## src/rtl/demux2_8b_buf.sv

```systemverilog
// demux2_8b_buf: 1-to-2 valid/ready demultiplexer, one 8-bit
// skid-free 1-entry buffer per output, full-rate throughput.
//
// Ports:
//   clk        rising-edge clock
//   reset      synchronous active-low reset
//   in_val     input stream valid
//   in_rdy     input stream ready (combinational)
//   in_sel     destination select (0 -> out0, 1 -> out1)
//   in_data    input payload [7:0]
//   out0_val   output 0 valid       out0_rdy  output 0 ready
//   out0_data  output 0 payload     (likewise for out1_*)
//   cnt0/cnt1  per-output transfer counters, only with DEMUX2_CNT_EN
//
// Build option: define DEMUX2_CNT_EN to add the cnt0/cnt1 counters.

module demux2_8b_buf (
   input  logic       clk,
   input  logic       reset,
   input  logic       in_val,
   output logic       in_rdy,
   input  logic       in_sel,
   input  logic [7:0] in_data,
   output logic       out0_val,
   input  logic       out0_rdy,
   output logic [7:0] out0_data,
   output logic       out1_val,
   input  logic       out1_rdy,
   output logic [7:0] out1_data
`ifdef DEMUX2_CNT_EN
   ,
   output logic [7:0] cnt0,
   output logic [7:0] cnt1
`endif
);

   logic       full0, full1;
   logic [7:0] data0, data1;
   logic       xfer_in;
   logic       ld0, ld1;
   logic       pop0, pop1;

   // A full buffer can still accept when its consumer drains it
   // in the same cycle, giving one word per cycle per output.
   assign in_rdy  = in_sel ? (!full1 || out1_rdy)
                           : (!full0 || out0_rdy);

   assign xfer_in = in_val && in_rdy;
   assign ld0     = xfer_in && !in_sel;
   assign ld1     = xfer_in &&  in_sel;
   assign pop0    = full0 && out0_rdy;
   assign pop1    = full1 && out1_rdy;

   assign out0_val  = full0;
   assign out0_data = data0;
   assign out1_val  = full1;
   assign out1_data = data1;

   always_ff @(posedge clk) begin
      if (!reset) begin
         full0 <= 1'b0;
         data0 <= 8'h00;
      end else if (ld0) begin
         full0 <= 1'b1;
         data0 <= in_data;
      end else if (pop0) begin
         full0 <= 1'b0;
      end
   end

   always_ff @(posedge clk) begin
      if (!reset) begin
         full1 <= 1'b0;
         data1 <= 8'h00;
      end else if (ld1) begin
         full1 <= 1'b1;
         data1 <= in_data;
      end else if (pop1) begin
         full1 <= 1'b0;
      end
   end

`ifdef DEMUX2_CNT_EN
   logic [7:0] cnt0_q, cnt1_q;

   always_ff @(posedge clk) begin
      if (!reset) begin
         cnt0_q <= 8'h00;
         cnt1_q <= 8'h00;
      end else begin
         if (pop0) cnt0_q <= cnt0_q + 8'h01;
         if (pop1) cnt1_q <= cnt1_q + 8'h01;
      end
   end

   assign cnt0 = cnt0_q;
   assign cnt1 = cnt1_q;
`endif

endmodule
```

## config.mk

```make
export PLATFORM = ihp-sg13g2
export DESIGN_NAME = demux2_8b_buf
export DESIGN_NICKNAME = d
export VERILOG_FILES = /design/src/rtl/demux2_8b_buf.sv
export SDC_FILE = /design/constraint.sdc
export NUM_CORES = 1
export LEC_CHECK = 0
export ABC_AREA = 1
export BUFFER_PORTS_ARGS = -buffer_cell sg13g2_buf_2
export CORE_MARGIN = 35
export CORE_UTILIZATION = 48
export DETAILED_ROUTE_END_ITERATION = 8
export MAX_ROUTING_LAYER = Metal4
export PLACE_DENSITY = 0.79
export SYNTH_ARGS = -nofsm -noshare
export SYNTH_HDL_FRONTEND = slang
export SYNTH_SLANG_ARGS = --single-unit
```

## constraint.sdc

```tcl
create_clock -name clk -period 1.6 [get_ports clk]
set_input_delay 0.16 -clock clk [delete_from_list [all_inputs] [get_ports clk]]
set_output_delay 0.16 -clock clk [all_outputs]
set_load 0.02 [all_outputs]
```

==> summary.md, run 1 <==
| Metric | Value |
|---|---|
| Outcome | `finished clean` |
| Crit path largest cell delay | `0.19 ns` |
| Setup violators final | `0` |
| Slew @ Worst Pin | `around 0.23 ns` |
| Sum of negative setup slack | `0 ns` |
| Die ar. | `17440 µm²` |
| Core area | `about 3500 µm²` |
| Via total after detailed routing | `831` |
| Residual DRC | `0` |
| Synth unique cells | `17` |
| Peak supply drop | `2.520 mV` |
| Layout cell share with drive strength beyond 1 | `0.3214` |
| Hold WC Path Type | `input port to register` |
| Largest net degree at the start of global routing | `9` |
| Cts hold-fix bufs | `0` |
| Clock root buffer | `buf_2` |
| # IOs | `33` |
| Starting density of the core | `0.5266` |
| Post-route minimum period | `0.9331 ns` |
| Mapped cell area | `around 1800 µm²` |
| Reg2Reg Capture Point | `out0_data[1]` |
| # resized after CTS | `0` |
| Max-Cap Viols | `0` |
| Seq cells post-synth | `18` |
| CTS clk-pin slew, worst paths | `around 0.060 ns` |
| Post-synth top area share | `0.4769` |
| Clk_skew | `about 0.0028 ns` |
| Register Area | `between 800 and 900 µm²` |
| Clock Latency Late Sink | `roughly 0.19 ns` |
| Final period utilization | `0.5832` |
| Final antenna-violating net count | `0` |
| Post-Place Worst Slack | `0.6379 ns` |
| DP Wirelength | `around 3.3 mm` |
| Die H | `132.1 µm` |
| Syn. warnings | `1` |
| Max Root-Sink Buffers | `2` |
| Worst Path Arrival | `a little under 0.8 ns` |
| Hold_sp | `reset` |
| PwrDens | `approximately 430 nW/µm²` |
| Port Buffers | `32` |
| Tap cells | `0` |
| TritonRoute pass-1 iters | `4` |
| Mapped Cells | `between 100 and 150` |
| Top sig layer | `Metal4` |
| Crit. End Element | `output pin` |
| Syn_area_per_cell | `roughly 17 µm²` |
| TritonCTS buffer count | `5` |
| Setup repair bufs after CTS | `0` |
| Hold EP | `out0_data[6]` |
| Seq/Total Area, Yosys | `0.4769` |
| Diodes inserted | `0` |
| CTS sink cnt | `18` |
| Metal3 WL post-DR | `1.906 mm` |
| Fmax | `1072 MHz` |
| Max-slew headroom | `0.9088` |
| Die width | `~130 µm` |
| Crit start category | `register` |
| Hold Path Cell Cnt | `3` |
| Cell Chain, Critical Path | `nand2_1 -> mux2_1 -> buf_2` |
| Reg2reg setup slack | `roughly 0.70 ns` |
| Fin worst setup slack | `0.6669 ns` |
| Num rows | `15` |
| CP max FO | `6` |
| Leak pwr | `between 0.08 and 0.09 µW` |
| Gr ovfl total | `0` |
| Reg2reg start | `out0_val` |
| Slowest stage cell, crit path | `dfrbpq_1` |
| Via/cell ratio | `around 4.9` |
| Vias in the first global route | `872` |
| RSZ-0062 raised after global routing | `false` |
| Multi-input gate area | `a little over 700 µm²` |
| Metal2 WL | `between 1.5 and 2 mm` |
| Setup Crit Path Kind | `register to output pin` |
| Max-fanout violation count | `0` |
| Final net count | `about 180` |
| Worst hold slack | `0.1361 ns` |
| CTS H-Tree Depth | `2` |
| Ranking of synthesized cells by area | `dfrbpq_1 48%, nand4_1 9.4%, nand2_1 7.1%` |
| Total Routed Length | `3.844 mm` |
| Initial DRC Count | `28` |
| Filler Cell Count | `201` |
| Final hold vios | `0` |
| Fin. max-slew vios | `0` |
| Routability cong. | `roughly 0.66` |
| Initial antenna violation count | `0` |
| Dominant cell type by area after synthesis | `dfrbpq_1` |
| Worst Reg-to-Reg Cells | `5` |
| First-pass GRT wire length | `~5.7 mm` |
| Area growth from synthesis to layout | `21.59%` |
| WL Metal4 | `just under 70 µm` |
| Routed WL per cell | `22.88 µm` |
| WP data required | `around 1.4 ns` |
| Gr usage total | `0.04211` |
| CTS tree | `done` |
==> per-layer routing <==
layer,GRT usage,vias up
Metal1,-,461
Metal5,-,-
Metal4,0,0
Metal2,0.06604,351
Metal3,0.05657,19
==> how the worst max path moves through the flow <==
stage             start      endpoint  slack [ns]
6_report       out1_val        in_rdy        0.67
5_1_grt        out0_val        in_rdy        0.60
4_1_cts        out1_val        in_rdy        0.67
3_5_place_dp   out0_rdy  out0_data[1]        0.64
3_3_place_gp   out0_rdy  out0_data[1]        0.67
2_1_floorplan  out0_val        in_rdy        0.86
==> synthesized netlist by cell type (all sizes together) <==
master   n
nand4   16
nor2b   16
a21oi    2
inv     12
nand2b  16
dfrbpq  18
nand2   18
tiehi    1
mux2     1
nand3    2
buf      9
==> cells in the final DEF (no fill, tap or decap), drive strengths merged <==
master  count
buf        47
nand2      18
dfrbpq     18
tiehi      18
nand4      16
nand2b     16
nor2b      16
inv        14
nand3       2
a21oi       2
mux2        1
==> cells by family (layout without fill, tap and decap cells) <==
| group | Yosys count | after routing | synth area share |
|---|---|---|---|
| AO/OA/AOI/OAI | 2 | 2 | 0.009814 |
| other | 1 | 18 | 0.003925 |
| multiplexers | 1 | 1 | 0.009814 |
| AND/OR/NAND/NOR | 68 | 68 | 0.3710 |
| buffers and inverters | 21 | 61 | 0.1286 |
| flip-flops | 18 | 18 | 0.4769 |
==> state kept, by name, summed over array words and instances (netlist names) <==
| register | cells |
|---|---|
| out0_data | 8 |
| out1_data | 8 |
| out0_val | 1 |
| out1_val | 1 |
==> layout make-up <==
type	count	share of cell area
Sequential cell	18	0.3923
Multi-Input combinational cell	71	0.3212
Timing Repair Buffer	42	0.1614
Tie cell	18	0.05811
Inverter	12	0.04197
Clock buffer	5	0.02018
Clock inverter	2	0.004843
==> critical path: cells and delay by family (launching register included) <==
| kind | cells | cell delay [ns] |
|---|---|---|
| flip-flops | 1 | 0.19 |
| multiplexers | 1 | 0.15 |
| AND/OR/NAND/NOR | 1 | 0.14 |
| buffers and inverters | 1 | 0.11 |
==> through the flow <==
| stage | instances | total power [µW] | instance area (µm²) | util |
|---|---|---|---|---|
| after floorplan | 128 | 765.4 | 1972 | - |
| after global placement | 161 | 803.5 | 2192 | 0.6243 |
| after detailed placement | 161 | 806.8 | 2192 | 0.6243 |
| after CTS | 168 | 965.4 | 2248 | 0.6403 |
| after global routing | 168 | 995.6 | 2248 | 0.6403 |
| final | 168 | 963.4 | 2248 | 0.6403 |
==> where the power goes <==
group          switching (µW)  internal (µW)
registers                8.28            639
logic                    74.6           73.3
clock network             102           65.9
Note: power is estimated with default switching activity, not from simulation.
==> inputs of run 2 (changes only) <==
==> config.mk (replaced) <==
export PLATFORM = ihp-sg13g2
export DESIGN_NAME = demux2_8b_buf
export DESIGN_NICKNAME = d
export VERILOG_FILES = /design/src/rtl/demux2_8b_buf.sv
export SDC_FILE = /design/constraint.sdc
export NUM_CORES = 1
export LEC_CHECK = 0
export ABC_AREA = 0
export BUFFER_PORTS_ARGS = -buffer_cell sg13g2_buf_2
export CORE_AREA = 35 35 98 101
export DETAILED_ROUTE_END_ITERATION = 8
export DIE_AREA = 0 0 133 136
export MAX_ROUTING_LAYER = Metal4
export PLACE_DENSITY = 0.69
export SYNTH_ARGS = -nofsm -noshare
export SYNTH_HDL_FRONTEND = slang
export SYNTH_SLANG_ARGS = --single-unit
==> constraint.sdc (replaced) <==
create_clock -name clk -period 0.9 [get_ports clk]
set_input_delay 0.09 -clock clk [delete_from_list [all_inputs] [get_ports clk]]
set_output_delay 0.09 -clock clk [all_outputs]
set_load 0.02 [all_outputs]
==> run 2 against run 1 <==
Net effect: utilization shrank 11 points; worst hold slack lost 0.0094 ns; global-route usage shrank 0.56 points; cell area shrank 11%; clock power grew 68%; sequential power grew 76%; synthesized cell count shrank 36%; worst setup slack lost 0.59 ns; register-to-register slack lost 0.62 ns; power grew 65%; via count shrank 27%; largest cell class unchanged; highest routed layer unchanged.
==> summary.md, run 2 <==
| Metric | Value |
|---|---|
| Final net count | `145 (-20%)` |
| Ys flop type | `dfrbpq_1` |
| Crit path largest cell delay | `0.19 ns (about the same)` |
| Synth unique cells | `11 (-6)` |
| TritonCTS buffer count | `5 (unchanged)` |
| CTS tree | `done` |
| Seq cells post-synth | `18 (unchanged)` |
| Core area | `3803 µm² (+8.3%)` |
| Cts hold-fix bufs | `0 (unchanged)` |
| Routed WL per cell | `25.61 µm (+12%)` |
| Die H | `136 µm (+3.0%)` |
| Total Routed Length | `3.355 mm (-13%)` |
| Sum of negative setup slack | `0 ns (unchanged)` |
| Die ar. | `18090 µm² (+3.7%)` |
| Routability cong. | `0.6369 (-3.8%)` |
| Final antenna-violating net count | `0 (unchanged)` |
| Ranking of synthesized cells by area | `dfrbpq_1 58%, mux2_1 20%, and2_1 14%` |
| CP max FO | `6 (unchanged)` |
| Residual DRC | `0 (unchanged)` |
| Max-slew headroom | `0.9394 (+0.03059)` |
| Setup violators final | `0 (unchanged)` |
| WP data required | `0.97 ns (-0.47 ns)` |
| Gr ovfl total | `0 (unchanged)` |
| CP Buf/Inv Count | `1 (unchanged)` |
| Layout cell share with drive strength beyond 1 | `0.2901 (-0.03135)` |
| Tap cells | `0 (unchanged)` |
| Post-synth top area share | `0.5793 (+0.1023)` |
| Max-fanout violation count | `0 (unchanged)` |
| Starting density of the core | `0.4003 (-0.1263)` |
| Final hold vios | `0 (unchanged)` |
| PwrDens | `791.9 nW/µm² (+85%)` |
| Kind of cell adding the most delay to the critical path | `flip-flops` |
| Via/cell ratio | `4.611 (-6.8%)` |
| Slowest stage cell, crit path | `dfrbpq_1` |
| Fin. max-slew vios | `0 (unchanged)` |
| Synth cell count leaders | `24 x and2_1, 18 x dfrbpq_1, 17 x mux2_1` |
| Tot Pwr | `1591 µW (+65%)` |
| Slew @ Worst Pin | `0.1520 ns (-0.07669 ns)` |
| # IOs | `33 (unchanged)` |
| Commonest non-fill, non-tap cells in the layout | `38 x buf_2, 24 x and2_1, 18 x dfrbpq_1, 18 x tiehi, 17 x mux2_1` |
| Outcome | `finished clean` |
| Hold WC Path Type | `input port to register` |
| Diodes inserted | `0 (unchanged)` |
| Dominant cell type by area after synthesis | `dfrbpq_1` |
| Seq/Total Area, Yosys | `0.5793 (+0.1023)` |
| Mapped cell area | `1522 µm² (-18%)` |
| # resized after CTS | `0 (unchanged)` |
| Clk_skew | `0.003636 ns (+0.0008484 ns)` |
| Area growth from synthesis to layout | `31.94%` |
| Most numerous cell in the Yosys netlist | `and2_1` |
| Final core occ | `0.5281 (-0.1122)` |
| Port Buffers | `32 (unchanged)` |
| CTS clk-pin slew, worst paths | `0.05 ns (about the same)` |
| Syn_area_per_cell | `21.44 µm² (+29%)` |
| Commonest non-fill, non-tap cell in the layout | `buf_2` |
| Leak pwr | `0.1219 µW (+37%)` |
| Max Root-Sink Buffers | `2 (unchanged)` |
| First-pass GRT wire length | `4.845 mm (-15%)` |
| Peak supply drop | `5.405 mV (+110%)` |
| Gr usage total | `0.03652 (-0.005586)` |
| Max-Cap Viols | `0 (unchanged)` |
| Via total after detailed routing | `604 (-27%)` |
| Initial DRC Count | `20 (-29%)` |
| Setup Crit Path Kind | `register to register` |
| DP Wirelength | `2.914 mm (-11%)` |
| Vias in the first global route | `723 (-17%)` |
| Initial antenna violation count | `0 (unchanged)` |
| RSZ-0062 raised after global routing | `false` |
| CTS H-Tree Depth | `2 (unchanged)` |
| Die width | `133 µm (+0.71%)` |
| Worst hold slack | `0.1266 ns (-0.009446 ns)` |
| Syn. warnings | `1 (unchanged)` |
| Post-route minimum period | `0.8220 ns` |
| Crit. End Element | `register` |
| Fmax | `approximately 1200 MHz` |
| TritonRoute pass-1 iters | `4 (unchanged)` |
| Worst Path Arrival | `0.89 ns (+0.12 ns)` |
| Setup repair bufs after CTS | `0 (unchanged)` |
| Num rows | `16 (+1)` |
| CTS sink cnt | `18 (unchanged)` |
| Crit start category | `register` |
| Cell Chain, Critical Path | `nand2b_1 -> nand3_1 -> buf_1 -> mux2_1` |
| Largest net degree at the start of global routing | `9 (unchanged)` |
| Clock Latency Late Sink | `0.18 ns (about the same)` |
| Mapped Cells | `71 (-36%)` |
| Final period utilization | `0.9134` |
| Clock root buffer | `buf_2` |
[run 2: cell types whose count changed after synthesis, sizes merged, moves of 5 or more]
cell,before,now
and2,0,24
buf,9,4
inv,12,1
mux2,1,17
nand2,18,0
nand2b,16,2
nand4,16,0
nor2b,16,0
[run 2: metal layers]
| layer | up-vias | global-route usage | wire length (µm) |
|---|---|---|---|
| Metal5 | - | - | 0 |
| Metal4 | 0 | 0 | 17 |
| Metal3 | 4 | 0.04886 | 1705 |
| Metal2 | 253 | 0.05705 | 1632 |
| Metal1 | 347 | - | - |
[run 2: final timing paths]
| path | start | to | slack [ns] | depth (start not counted) |
|---|---|---|---|---|
| worst max-delay path | out1_val | out1_data[7] | 0.08 | 4 |
| worst min-delay path | reset | out0_val | 0.13 | 3 |
| worst max register to register | out1_val | out1_data[7] | 0.08 | 4 |
| worst min register to register | out1_val | out1_val | 0.34 | 2 |
[run 2: power by group]
group	total (µW)	switching, µW	internal [µW]
sequential	1140	11.5	1130
clock	282	165	117
combinational	172	85.2	86.5
[run 2: area by class of cell]
type                            count  area (µm²)
Tie cell                           18       130.6
Inverter                            1       5.443
Clock buffer                        5       45.36
Fill cell                         227        1794
Timing Repair Buffer               40       350.2
Sequential cell                    18       881.8
Clock inverter                      2       10.89
Multi-Input combinational cell     47       584.2
[run 2: logic make-up (layout without fill, tap and decap cells)]
family | count (synthesis) | in the layout | share of synthesized area
muxes | 17 | 17 | 0.2026
and+or+nand+nor | 28 | 28 | 0.1692
other | 1 | 18 | 0.004768
buffers and inverters | 5 | 48 | 0.03218
DFF | 18 | 18 | 0.5793
AOI/OAI and AO/OA | 2 | 2 | 0.01192
[run 2: worst min-delay path, stage by stage]
cell and delay [ns]:
buf_2 0.10, inv_1 0.05, a21oi_1 0.04
[run 2: per-stage QoR]
| stage | area, µm² | std cells | setup slack [ns] |
|---|---|---|---|
| after floorplan | 1646 | 88 | 0.1274 |
| after global placement | 1952 | 124 | 0.1026 |
| after detailed placement | 1952 | 124 | 0.07620 |
| after CTS | 2009 | 131 | 0.05727 |
| after global routing | 2009 | 131 | 0.003940 |
| final | 2009 | 131 | 0.07795 |
